**src/rtl/block_mover.sv**
```systemverilog
// Falling-block mover: slides a block left/right across a row, lands it on
// a player drop, checks overlap against the previous landing and sequences
// rows until a miss (game over) or a full stack (win).
//
// state | meaning
// ------+-----------------------------------------------------------
// LOAD  | latch start x/y/direction of the current row
// MOVE  | step the block on tick, bounce at the edges, wait for drop
// LAND  | evaluate overlap, record landing, pulse inc_row on success
// WAIT  | one idle cycle so the upstream row counter can advance
// OVER  | failed landing, absorbing until reset
// DONE  | all rows landed, absorbing until reset
module block_mover #(
  parameter logic [7:0] X_MAX    = 8'd144,
  parameter logic [7:0] BLOCK_W  = 8'd16,
  parameter logic [7:0] STEP     = 8'd2,
  parameter logic [2:0] NUM_ROWS = 3'd7
) (
  input  logic       clk,
  input  logic       resetn,
  input  logic       tick,
  input  logic       drop,
  input  logic       new_direction,
  input  logic [7:0] new_x_position,
  input  logic [6:0] new_y_position,
  output logic       inc_row,
  output logic [7:0] x_pos,
  output logic [6:0] y_pos,
  output logic [7:0] landed_x,
  output logic       game_over,
  output logic       win
);

  typedef enum logic [2:0] {
    S_LOAD, S_MOVE, S_LAND, S_WAIT, S_OVER, S_DONE
  } state_t;

  state_t     state_q, state_d;
  logic [7:0] x_q, x_d;
  logic [6:0] y_q, y_d;
  logic       dir_q, dir_d;
  logic [7:0] landed_q, landed_d;
  logic [2:0] rows_q, rows_d;
  logic       inc_row_q, inc_row_d;
  logic       game_over_q, game_over_d;
  logic       win_q, win_d;

  logic [8:0] right_sum;
  logic [8:0] diff9;
  logic [3:0] rows_next;
  logic       land_ok;
  logic       more_rows;

  // Overlap and row-count helpers; 9-bit so no comparison can wrap.
  always_comb begin
    right_sum = {1'b0, x_q} + {1'b0, STEP};
    if (x_q >= landed_q) diff9 = {1'b0, x_q} - {1'b0, landed_q};
    else                 diff9 = {1'b0, landed_q} - {1'b0, x_q};
    land_ok   = (rows_q == 3'd0) || (diff9 < {1'b0, BLOCK_W});
    rows_next = {1'b0, rows_q} + 4'd1;
    more_rows = rows_next < {1'b0, NUM_ROWS};
  end

  // Next-state and next-output computation for the mover FSM.
  always_comb begin
    state_d     = state_q;
    x_d         = x_q;
    y_d         = y_q;
    dir_d       = dir_q;
    landed_d    = landed_q;
    rows_d      = rows_q;
    inc_row_d   = 1'b0;
    game_over_d = game_over_q;
    win_d       = win_q;
    case (state_q)
      S_LOAD: begin
        x_d     = new_x_position;
        y_d     = new_y_position;
        dir_d   = new_direction;
        state_d = S_MOVE;
      end
      S_MOVE: begin
        if (drop) begin
          // x is frozen from here on, so the landing verdict is known now and
          // inc_row can be registered to coincide with the LAND cycle.
          state_d   = S_LAND;
          inc_row_d = land_ok && more_rows;
        end else if (tick) begin
          if (dir_q) begin
            if (right_sum >= {1'b0, X_MAX}) begin
              x_d   = X_MAX;
              dir_d = 1'b0;
            end else begin
              x_d = right_sum[7:0];
            end
          end else begin
            if (x_q > STEP) begin
              x_d = x_q - STEP;
            end else begin
              x_d   = 8'd0;
              dir_d = 1'b1;
            end
          end
        end
      end
      S_LAND: begin
        if (land_ok) begin
          landed_d = x_q;
          rows_d   = rows_next[2:0];
          if (more_rows) begin
            state_d = S_WAIT;
          end else begin
            win_d   = 1'b1;
            state_d = S_DONE;
          end
        end else begin
          game_over_d = 1'b1;
          state_d     = S_OVER;
        end
      end
      S_WAIT:  state_d = S_LOAD;
      S_OVER:  state_d = S_OVER;
      S_DONE:  state_d = S_DONE;
      default: state_d = S_LOAD;
    endcase
  end

  // State and output registers with synchronous active-low reset.
  always_ff @(posedge clk) begin
    if (!resetn) begin
      state_q     <= S_LOAD;
      x_q         <= 8'd0;
      y_q         <= 7'd0;
      dir_q       <= 1'b1;
      landed_q    <= 8'd0;
      rows_q      <= 3'd0;
      inc_row_q   <= 1'b0;
      game_over_q <= 1'b0;
      win_q       <= 1'b0;
    end else begin
      state_q     <= state_d;
      x_q         <= x_d;
      y_q         <= y_d;
      dir_q       <= dir_d;
      landed_q    <= landed_d;
      rows_q      <= rows_d;
      inc_row_q   <= inc_row_d;
      game_over_q <= game_over_d;
      win_q       <= win_d;
    end
  end

  assign inc_row   = inc_row_q;
  assign x_pos     = x_q;
  assign y_pos     = y_q;
  assign landed_x  = landed_q;
  assign game_over = game_over_q;
  assign win       = win_q;

endmodule

```
**config.mk**
```make
export PLATFORM = asap7
export DESIGN_NAME = block_mover
export DESIGN_NICKNAME = d
export VERILOG_FILES = /design/src/rtl/block_mover.sv
export SDC_FILE = /design/constraint.sdc
export NUM_CORES = 1
export LEC_CHECK = 0
export BUFFER_PORTS_ARGS = -buffer_cell BUFx3_ASAP7_75t_R
export CAP_MARGIN = 10
export CORE_MARGIN = 3
export CORE_UTILIZATION = 35
export CORNER = TC
export CTS_CLUSTER_DIAMETER = 15
export DETAILED_ROUTE_END_ITERATION = 10
export GPL_TIMING_DRIVEN = 0
export PLACE_DENSITY = 0.59
export SLEW_MARGIN = 15
export SYNTH_ARGS = -nofsm -noshare
export SYNTH_HDL_FRONTEND = slang
export SYNTH_SLANG_ARGS = --single-unit
```
**constraint.sdc**
```tcl
# times in ps, capacitances in fF
create_clock -name clk -period 458 [get_ports clk]
set_input_delay 45.8 -clock clk [delete_from_list [all_inputs] [get_ports clk]]
set_output_delay 45.8 -clock clk [all_outputs]
set_load 2 [all_outputs]
```
# Word-level counts from Yosys, hierarchy flattened
# Index checks and enable logic that the tools add are counted.
[totals] register_bits=33 inputBits=20 out_inout_bits=26 wordCells=55
[classes] addsub=5 order_cmp=5 n_eq_ne=7 n_mux=17 bitwise_logic=2 n_reduce_logical=10
[op_table] cell="$mux W8" count=5
[op_table] cell="$sub A8 B8 Y9" count=2
[op_table] cell="$pmux W8 S2" count=1
[op_table] cell="$pmux W3 S5" count=1
[op_table] cell="$add A8 B2 Y9 const B" count=1
[op_table] cell="$ge A9 B8 Y1 const B" count=1
[op_table] cell="$lt A9 B5 Y1 const B" count=1
[op_table] cell="$mux W3" count=3
[op_table] cell="$mux W9" count=1
[op_table] cell="$reduce_and A3 Y1" count=3
[op_table] cell="$ge A8 B8 Y1" count=1
[op_table] cell="$gt A8 B2 Y1 const B" count=1
[op_table] cell="$sub A8 B2 Y8 const B" count=1
[op_table] cell="$eq A3 B3 Y1 const B" count=2
[op_table] cell="$logic_not A3 Y1" count=2
[op_table] cell="$ne A2 B2 Y1 const B" count=3
[op_table] cell="$mux W1" count=5
[op_table] cell="$add A3 B1 Y4 const B" count=1
[op_table] cell="$lt A4 B3 Y1 const B" count=1
[op_table] cell="$reduce_and A2 Y1" count=2
[op_table] cell="$eq A3 B1 Y1 const B" count=1
[op_table] cell="$eq A3 B2 Y1 const B" count=1
[op_table] cell="$not A1 Y1" count=2
[op_table] cell="$pmux W1 S2" count=1
[op_table] cell="3 further kinds" count=3

# Depth between registers and ports, before layout
# Gate-level depths: netlist of run 1.
[logic_depth] depth_word=7 ltp_mapped=11 depth_no_buf=9

# Worst setup path after synthesis of run 1
# OpenSTA, ideal clock, no wires.
[synth_timing] kind="reg2reg" startpoint="register landed_q[2], in the netlist landed_x[2]" endpoint="register rows_q[1]" setup_time_ps=17.4 t_arrival_ps=371.7 required_time_ps=440.6 setup_slack_ps=68.9 stages_incl_launch_ff=10 n_path_buf=0 synth_period_minus_slack_ps=389.1 cell_sequence="DFFHQNx1 XNOR2x2 AND2x2 AO32x2 OA21x2 OR3x1 AO211x2 OR5x1 XOR2x2 AND2x2"
[synth_between] elab_chain_cells=5 elab_cells_between_ends=7 cone_classes="add/sub (2); order compare (2); mux (1); reduce/logical (2)"
[synth_rtl] element="from (decl)" line="42" rtl="logic [7:0] landed_q, landed_d;"
[synth_rtl] element="from (signal assigned)" line="145" rtl="landed_q <= landed_d;"
[synth_rtl] element="$sub A8 B8 Y9, or another cell as far along" line="58" rtl="else diff9 = {1'b0, landed_q} - {1'b0, x_q};"
[synth_rtl] element="$mux W9 *" line="57" rtl="if (x_q >= landed_q) diff9 = {1'b0, x_q} - {1'b0, landed_q};"
[synth_rtl] element="$lt A9 B5 Y1 *" line="59" rtl="land_ok = (rows_q == 3'd0) || (diff9 < {1'b0, BLOCK_W});"
[synth_rtl] element="$logic_or A1 B1 Y1 *" line="59"
[synth_rtl] element="$reduce_and A2 Y1 (no line) *"
[synth_rtl] element="to (signal assigned)" line="146" rtl="rows_q <= rows_d;"
[synth_rtl] element="to (decl)" line="43" rtl="logic [2:0] rows_q, rows_d;"
# Every way passes the cells marked *; elsewhere a longest branch is shown, timed or not.
# A chain may end at the register's enable or synchronous reset.

# Worst setup path in the final report of run 1
# Ends and elaborated chain as after synthesis.

==> impl_metrics.ini, run 1 <==
[placement]
finalWeightedCongestion = 0.551
detailedPlacementHpwl_um = 729
portBuffers = 44
post-place-cells = 419
placed_cell_area_um2 = 42.4

[yosys]
yosysWarningCount = 1
async_flop_share = 0
syn_area_per_cell_um2 = 0.120
seq_area_frac_synth = 0.264
synth_seq_cells = 33
postSynth.topFlopCell = DFFHQNx1_ASAP7_75t_R
yosysTopAreaCell = DFFHQNx1_ASAP7_75t_R
post_synth_inst_count = 303
netlist.area_leader.share = 0.264
post_synth_main_area_contributors = DFFHQNx1_ASAP7_75t_R, OA211x2_ASAP7_75t_R, NAND2x1_ASAP7_75t_R
synth_nets = 323
cell_with_the_most_instances_after_synthesis = OA211x2_ASAP7_75t_R
synth.cell_area_um2 = 36.4
synth_cell_type_count = 36
synth.cells.most_frequent = OA211x2_ASAP7_75t_R, DFFHQNx1_ASAP7_75t_R, NAND2x1_ASAP7_75t_R

[final_layout]
antenna-diode-count = 0
finish.instance_area_um2 = 43.0
area.growth.synth_to_final_pct = 18.0
nets = 374
fill_cells = 540
post_route_cells_drive_above_1_share = 0.493
finish.cell_count_without_fillers = 427
layout.core_utilization = 0.436

[timing]
drv_slew = 0
period_minus_slack_ps = 414
grt_setup_unrepaired = false
finalClockSkew_ps = 4.83
setup-tns-final_ps = 0
report.final.setup_viol = 0
timing.fmax_mhz = 2420
finalCritPeriodShare = 0.904
relSlewSlack = 0.735
timing_worst_slew_pin_value_ps = 84.8
finalHoldViolCount = 0

[critical_path]
path_cells = XNOR2x2, AND2x2, AO32x2, OA21x2, OR3x1, AO211x2, OR5x1, XOR2x2, AND2x2
critical_path.startpoint_type = flop
delay_of_the_slowest_critical_path_stage_ps = 76
buffers_inverters_on_critical_path = 0
critical-path-slowest-cell = DFFHQNx1_ASAP7_75t_R
endpoint_kind = flop
critical_path_class = flop to flop
worst_path_most_repeated_cell = AND2x2_ASAP7_75t_R
critPathArrivalTime_ps = 456
worstPathMaxFanout = 7
crit_required_ps = 500
cp_delay_by_family_top = simple AND/OR/NAND/NOR gates
reg_to_reg_start = landed_x[2]
critPathLaunch = landed_x[2]

[die]
std_cell_rows = 36
fp.coreArea_um2 = 98.7
dieArea_um2 = 263
fp.dieW_um = 16.2
initial_core_util = 0.369
ios = 46
die_y_um = 16.2

[power_and_ir_drop]
power.combinational.fraction = 0.550
p_per_area_mw_per_mm2 = 7980
final_total_pwr_mw = 0.343
power.net_switching_mw = 0.130
peakVddDrop_mv = 1.72
internal_power_mw = 0.213
power.leakage_nw = 39.4
pwr-share-clk = 0.141
switching_share = 0.380
pwr-share-seq = 0.309

[route]
route.detailed.wl_per_inst_um = 2.12
detailroute.wirelength.m4_um = 83
drtIter0Drc = 60
ant_nets = 0
vias_per_cell = 6.99
drcViolationCount = 0
drt_wl_total_um = 907
dr.pass1.iters = 3
sum_of_m3_wire_segment_lengths_after_detailed_routing_um = 426
num_vias = 2985
wirelength_m2_um = 342

[global_routing]
grt_pass1_wl_mm = 1.39
pin_count_of_the_biggest_net_entering_global_routing = 11
grt_pass1_vias = 2773
grt-ovfl-total = 0
global_route.usage.total = 0.0406

[clock_tree]
cts.sink_count = 33
clock_transition_at_the_registers_of_the_reported_paths_ps = 34
cts_max_level = 2
cts_made_buffers = 5
cts-resized-gates = 0
clk-insertion-delay-late_ps = 52
max-clock-path-buffers = 2
cts.hold.buffers_added = 0
ctsRootBufferMaster = BUFx2_ASAP7_75t_R
cts.repair_timing.setup_buffer_count = 0
tritoncts = done

[hold_path]
min-delay-path-class = input port to flop
worstHoldStart = drop

[status]
outcome = finished, final reports clean

[flow_run]
drv.max_cap_violation_count = 0
## layout by cell type (no fill, tap or decap), types with 4 or more instances in the layout
cell type	count
INVx2_ASAP7_75t_R	12
INVx1_ASAP7_75t_R	21
BUFx3_ASAP7_75t_R	47
AO21x1_ASAP7_75t_R	22
AND3x1_ASAP7_75t_R	15
AO221x1_ASAP7_75t_R	6
OA21x2_ASAP7_75t_R	10
INVx3_ASAP7_75t_R	4
OA211x2_ASAP7_75t_R	35
AO211x2_ASAP7_75t_R	5
AND2x2_ASAP7_75t_R	20
NAND2x1_ASAP7_75t_R	25
BUFx2_ASAP7_75t_R	17
AND4x1_ASAP7_75t_R	5
DFFHQNx1_ASAP7_75t_R	33
NOR2x1_ASAP7_75t_R	8
OAI21x1_ASAP7_75t_R	8
OR2x2_ASAP7_75t_R	7
OR3x1_ASAP7_75t_R	19
## flip-flops by register name, indices dropped and copies added, names as in the netlist
| name | flops |
|---|---|
| rows_q | 3 |
| inc_row | 1 |
| x_pos | 8 |
| state_q | 3 |
| dir_q | 1 |
| landed_x | 8 |
| game_over | 1 |
| win | 1 |
| y_pos | 7 |
## routing by layer
layer	share of wire	up-vias	track usage
M1	-	1193	-
M2	0.38	1610	0.0817
M3	0.47	139	0.0801
M4	0.092	43	0.0196
M5	0.060	0	0.0163
M6	0	0	0
M7	0	-	0
## worst paths after layout
| path | end | slack (ps) | cells after the start |
|---|---|---|---|
| hold reg to reg | game_over | 66 | 2 |
| setup reg to reg | rows_q[1] | 44 | 9 |
| hold / removal | inc_row | 6 | 2 |
| setup / recovery | rows_q[1] | 44 | 9 |
## power by group through the flow
stage	sequential, mW	combinational [mW]	clock [mW]
global route	0.106	0.199	0.0519
finish	0.106	0.189	0.0484
global placement	0.110	0.189	0
floorplan	0.109	0.158	0
detailed placement	0.110	0.189	0
CTS	0.106	0.190	0.0493
## cell families (layout without fill, tap and decap cells)
family,Yosys count,count (layout),share of synthesized area
and+or+nand+nor,105,105,0.258
AOI/OAI and AO/OA,103,103,0.347
buffers and inverters,52,104,0.0876
DFF,33,33,0.264
xor gates and xnor gates,8,8,0.0360
adders and majority gates,2,2,0.00720
## cell type report
class                   count  area [um2]  share of cell area
clock inverters             1      0.0729             0.00169
flip-flops and latches     33        9.62               0.224
plain buffers              16        1.36              0.0315
clock buffers               7       0.554              0.0129
repair buffers             44        3.85              0.0895
well taps                  72        2.10              0.0488
multi-input cells         218        23.6               0.549
inverters                  36        1.84              0.0427
## per-stage QoR
stage / worst slack [ps] / hold WS [ps]
final: 44.0 / 6.25
after global routing: 33.2 / 1.04
after CTS: 45.0 / 5.14
after detailed placement: 49.3 / 66.8
after global placement: 52.0 / 66.6
after floorplan: 68.9 / 47.9
(Power assumes the default switching activity.)
==> inputs of run 2 (changes only) <==
--- a/config.mk
+++ b/config.mk
@@ -13,7 +13,7 @@
 export CTS_CLUSTER_DIAMETER = 15
 export DETAILED_ROUTE_END_ITERATION = 10
 export GPL_TIMING_DRIVEN = 0
-export PLACE_DENSITY = 0.59
+export PLACE_DENSITY = 0.51
 export SLEW_MARGIN = 15
 export SYNTH_ARGS = -nofsm -noshare
 export SYNTH_HDL_FRONTEND = slang
==> impl_metrics.ini, run 2 (synthesis gave the netlist of run 1 again) <==
[route]
drtIter0Drc = 62
drcViolationCount = 0
num_vias = 2917
dr.pass1.iters = 3
route.detailed.wl_per_inst_um = 2.22
vias_per_cell = 6.83
ant_nets = 0
drt_wl_total_um = 947

[clock_tree]
clk-insertion-delay-late_ps = 52
clock_transition_at_the_registers_of_the_reported_paths_ps = 32
cts.repair_timing.setup_buffer_count = 0
cts_max_level = 2
tritoncts = done
cts.sink_count = 33
ctsRootBufferMaster = BUFx2_ASAP7_75t_R
max-clock-path-buffers = 2
cts_made_buffers = 5
cts.hold.buffers_added = 0
cts-resized-gates = 0

[timing]
timing_worst_slew_pin_value_ps = 82.3
relSlewSlack = 0.743
finalHoldViolCount = 0
finalCritPeriodShare = 0.902
drv_slew = 0
setup-tns-final_ps = 0
finalClockSkew_ps = 4.07
timing.fmax_mhz = 2420
period_minus_slack_ps = 413
report.final.setup_viol = 0
grt_setup_unrepaired = false

[placement]
detailedPlacementHpwl_um = 763
finalWeightedCongestion = 0.550
portBuffers = 44

[critical_path]
endpoint_kind = flop
critical_path.startpoint_type = flop
critical_path_class = flop to flop
critPathArrivalTime_ps = 455
worstPathMaxFanout = 9
crit_required_ps = 500
reg2reg_to = rows_q[1]
ff2ff_path_depth = 10
reg_to_reg_start = x_pos[3]
r2r_slack_ps = 45

[global_routing]
groute.layer.m2.usage = 0.0886
grt_pass1_wl_mm = 1.45
grt_busiest_layer = M2
grt_use_m3 = 0.0843
grt-ovfl-total = 0
grt_pass1_vias = 2777
pin_count_of_the_biggest_net_entering_global_routing = 11
global_route.usage.total = 0.0429
groute.layer.m4.usage = 0.0268

[final_layout]
post_route_cells_drive_above_1_share = 0.493
mostFrequentLayoutCell = BUFx3_ASAP7_75t_R
area.growth.synth_to_final_pct = 18.0
antenna-diode-count = 0
fill_cells = 555
layout_common_cells = BUFx3_ASAP7_75t_R, OA211x2_ASAP7_75t_R, DFFHQNx1_ASAP7_75t_R, NAND2x1_ASAP7_75t_R, AO21x1_ASAP7_75t_R
nets = 374

[hold_path]
timing.hold.worst_path_depth = 2
worstHoldStart = drop
min-delay-path-class = input port to flop
hold_end = inc_row

[power_and_ir_drop]
power.leakage_nw = 39.4
final_total_pwr_mw = 0.344
p_per_area_mw_per_mm2 = 8000
peakVddDrop_mv = 2.08

[die]
fp.dieW_um = 16.2
ios = 46
fp.coreArea_um2 = 98.7
initial_core_util = 0.369
std_cell_rows = 36
die_y_um = 16.2
dieArea_um2 = 263

[status]
outcome = finished, final reports clean

[flow_run]
drv.max_cap_violation_count = 0
[run 2: cell counts in the layout (fill, tap and decap cells not counted)]
No cell type changed its count.
[run 2: how the worst max path moves through the flow]
stage / startpoint / end / slack (ps) / cells after the start
2_1_floorplan: landed_x[2] / rows_q[1] / 69 / 9
5_1_grt: x_pos[3] / rows_q[1] / 35 / 10
3_3_place_gp: x_pos[1] / rows_q[1] / 49 / 9
4_1_cts: x_pos[1] / rows_q[1] / 44 / 9
6_report: x_pos[3] / rows_q[1] / 45 / 10
3_5_place_dp: x_pos[1] / rows_q[1] / 48 / 9
[run 2: layout make-up]
class                      instances  area [um2]  share of cell area
clock inverter                     1      0.0729             0.00169
sequential                        33        9.62               0.224
timing repair buffer              44        3.85              0.0895
multi-input combinational        218        23.6               0.549
tap                               72        2.10              0.0488
inverter                          36        1.84              0.0427
buffer                            16        1.36              0.0315
clock buffer                       7       0.554              0.0129
[run 2: critical path: stages (launching register included)]
cell,delay [ps]
DFFHQNx1_ASAP7_75t_R,58
BUFx6f_ASAP7_75t_R,26
XNOR2x1_ASAP7_75t_R,26
AND2x2_ASAP7_75t_R,26
AO32x2_ASAP7_75t_R,43
OA21x2_ASAP7_75t_R,38
OR3x1_ASAP7_75t_R,37
AO211x2_ASAP7_75t_R,25
OR5x1_ASAP7_75t_R,59
XOR2x2_ASAP7_75t_R,41
AND2x2_ASAP7_75t_R,19
[run 2: through the flow]
step / std cells / hold WS [ps] / util / setup slack [ps] / instance area [um2]
2_1_floorplan: 303 / 47.9 / - / 68.9 / 36.4
3_3_place_gp: 419 / 65.8 / 0.430 / 49.4 / 42.4
3_5_place_dp: 419 / 66.2 / 0.430 / 47.7 / 42.4
4_1_cts: 427 / 3.98 / 0.436 / 44.2 / 43.0
5_1_grt: 427 / 1.92 / 0.436 / 34.7 / 43.0
6_report: 427 / 4.92 / 0.436 / 45.1 / 43.0
[run 2: where the power goes]
group	switching, mW	leakage [nW]	internal [mW]	total (mW)
combinational	0.0929	31.4	0.0967	0.190
sequential	0.00807	7.39	0.0978	0.106
clock	0.0303	0.622	0.0181	0.0484
[run 2: metal layers]
metal	wire length, um	part of all wire	up-vias
M7	0	0	-
M6	0	0	0
M5	26	0.027	0
M4	111	0.12	29
M3	438	0.46	111
M2	370	0.39	1586
M1	-	-	1191
==> inputs of run 3 (changes only) <==
--- a/config.mk
+++ b/config.mk
@@ -14,6 +14,7 @@
 export DETAILED_ROUTE_END_ITERATION = 10
 export GPL_TIMING_DRIVEN = 0
 export PLACE_DENSITY = 0.51
+export RECOVER_POWER = 100
 export SLEW_MARGIN = 15
 export SYNTH_ARGS = -nofsm -noshare
 export SYNTH_HDL_FRONTEND = slang
==> impl_metrics.ini, run 3 (synthesis gave the netlist of run 1 again) <==
[route]
topRoutingLayerUsed = M5
drtIter0Drc = 66
route.detailed.wl_per_inst_um = 2.21
drcViolationCount = 0
ant_nets = 0
sum_of_m3_wire_segment_lengths_after_detailed_routing_um = 436
vias_per_cell = 6.83
wirelength_m2_um = 370
dr.pass1.iters = 3
drt_wl_total_um = 945
num_vias = 2916
detailroute.wirelength.m4_um = 112

[die]
fp.dieW_um = 16.2
ios = 46
die_y_um = 16.2
initial_core_util = 0.369
fp.coreArea_um2 = 98.7
std_cell_rows = 36
dieArea_um2 = 263

[power_and_ir_drop]
pwr-share-seq = 0.308
internal_power_mw = 0.211
power.leakage_nw = 38.1
p_per_area_mw_per_mm2 = 8010
final_total_pwr_mw = 0.341
power.net_switching_mw = 0.130
power.combinational.fraction = 0.550
pwr-share-clk = 0.142
peakVddDrop_mv = 2.07
switching_share = 0.382

[critical_path]
delay_of_the_slowest_critical_path_stage_ps = 59
critical_path_class = flop to flop
crit_required_ps = 500
worstPathMaxFanout = 9
ff2ff_path_depth = 10
r2r_slack_ps = 34
reg2reg_to = rows_q[1]
critical_path.startpoint_type = flop
critical-path-slowest-cell = OR5x1_ASAP7_75t_R
critPathArrivalTime_ps = 466
endpoint_kind = flop
path_cells = BUFx2, XNOR2x1, AND2x2, AO32x2, OA21x2, OR3x1, AO211x2, OR5x1, XOR2x2, AND2x2
reg_to_reg_start = x_pos[3]
worst_path_most_repeated_cell = AND2x2_ASAP7_75t_R

[clock_tree]
clock_transition_at_the_registers_of_the_reported_paths_ps = 32
cts-resized-gates = 0
clk-insertion-delay-late_ps = 52
ctsRootBufferMaster = BUFx2_ASAP7_75t_R
cts.hold.buffers_added = 0
cts.repair_timing.setup_buffer_count = 0
cts.sink_count = 33
tritoncts = done
cts_max_level = 2
max-clock-path-buffers = 2
cts_made_buffers = 5

[timing]
timing_worst_slew_pin_value_ps = 82.9
drv_slew = 0
finalClockSkew_ps = 4.29
grt_setup_unrepaired = false
report.final.setup_viol = 0
finalWorstSetupSlack_ps = 33.8
period_minus_slack_ps = 424
timing.fmax_mhz = 2360
relSlewSlack = 0.741
finalCritPeriodShare = 0.926
finalHoldViolCount = 0
setup-tns-final_ps = 0

[placement]
portBuffers = 44
detailedPlacementHpwl_um = 763
finalWeightedCongestion = 0.550
placed_cell_area_um2 = 42.4
post-place-ws_ps = 47.7

[final_layout]
post_route_cells_drive_above_1_share = 0.459
multi_input_comb_area_um2 = 23.6
final-seq-area_um2 = 9.62
fill_cells = 562
area.growth.synth_to_final_pct = 16.8
layout_common_cells = OA211x2_ASAP7_75t_R, BUFx3_ASAP7_75t_R, INVx1_ASAP7_75t_R, DFFHQNx1_ASAP7_75t_R, BUFx2_ASAP7_75t_R
mostFrequentLayoutCell = OA211x2_ASAP7_75t_R
antenna-diode-count = 0
nets = 374
finish.instance_area_um2 = 42.6

[global_routing]
grt-ovfl-total = 0
global_route.usage.total = 0.0429
grt_pass1_vias = 2777
pin_count_of_the_biggest_net_entering_global_routing = 11
grt_pass1_wl_mm = 1.45

[hold_path]
worstHoldStart = drop
min-delay-path-class = input port to flop
hold_end = inc_row
timing.hold.worst_path_depth = 2

[flow_run]
drv.max_cap_violation_count = 0

[status]
outcome = finished, final reports clean
==> run 3: worst max path at each step <==
| stage | startpoint | to | slack (ps) | cells past startpoint |
|---|---|---|---|---|
| floorplan | landed_x[2] | rows_q[1] | 69 | 9 |
| global placement | x_pos[1] | rows_q[1] | 49 | 9 |
| detailed placement | x_pos[1] | rows_q[1] | 48 | 9 |
| CTS | x_pos[1] | rows_q[1] | 44 | 9 |
| global route | x_pos[3] | rows_q[1] | 23 | 10 |
| finish | x_pos[3] | rows_q[1] | 34 | 10 |
==> run 3: area by class of cell <==
cell class,instances,share of cell area
multi-input cells,218,0.555
flip-flops and latches,33,0.226
repair buffers,44,0.0866
well taps,72,0.0493
inverters,36,0.0390
plain buffers,16,0.0295
clock buffers,7,0.0130
clock inverters,1,0.00171
==> run 3: critical path, delay by kind of cell, from the launching register on <==
family / cells / cell delay [ps]
and+or+nand+nor: 4 / 140
AOI/OAI and AO/OA: 3 / 107
xor gates and xnor gates: 2 / 72
DFF: 1 / 53
buffers and inverters: 1 / 37
==> run 3: metal layers <==
metal / track usage / vias to the layer above
M2: 0.0886 / 1583
M5: 0.00888 / 0
M1: - / 1191
M6: 0 / 0
M3: 0.0843 / 113
M4: 0.0268 / 29
M7: 0 / -
==> run 3: power by group through the flow <==
stage	registers (mW)	logic (mW)	clock network, mW
5_1_grt	0.106	0.198	0.0520
2_1_floorplan	0.109	0.158	0
6_report	0.105	0.188	0.0485
3_5_place_dp	0.110	0.191	0
3_3_place_gp	0.110	0.190	0
4_1_cts	0.106	0.191	0.0498
==> run 3: through the flow <==
step / hold WS, ps / instances / util
floorplan: 47.9 / 303 / -
global placement: 65.8 / 419 / 0.430
detailed placement: 66.2 / 419 / 0.430
CTS: 3.98 / 427 / 0.436
global route: 1.92 / 427 / 0.431
finish: 4.92 / 427 / 0.431
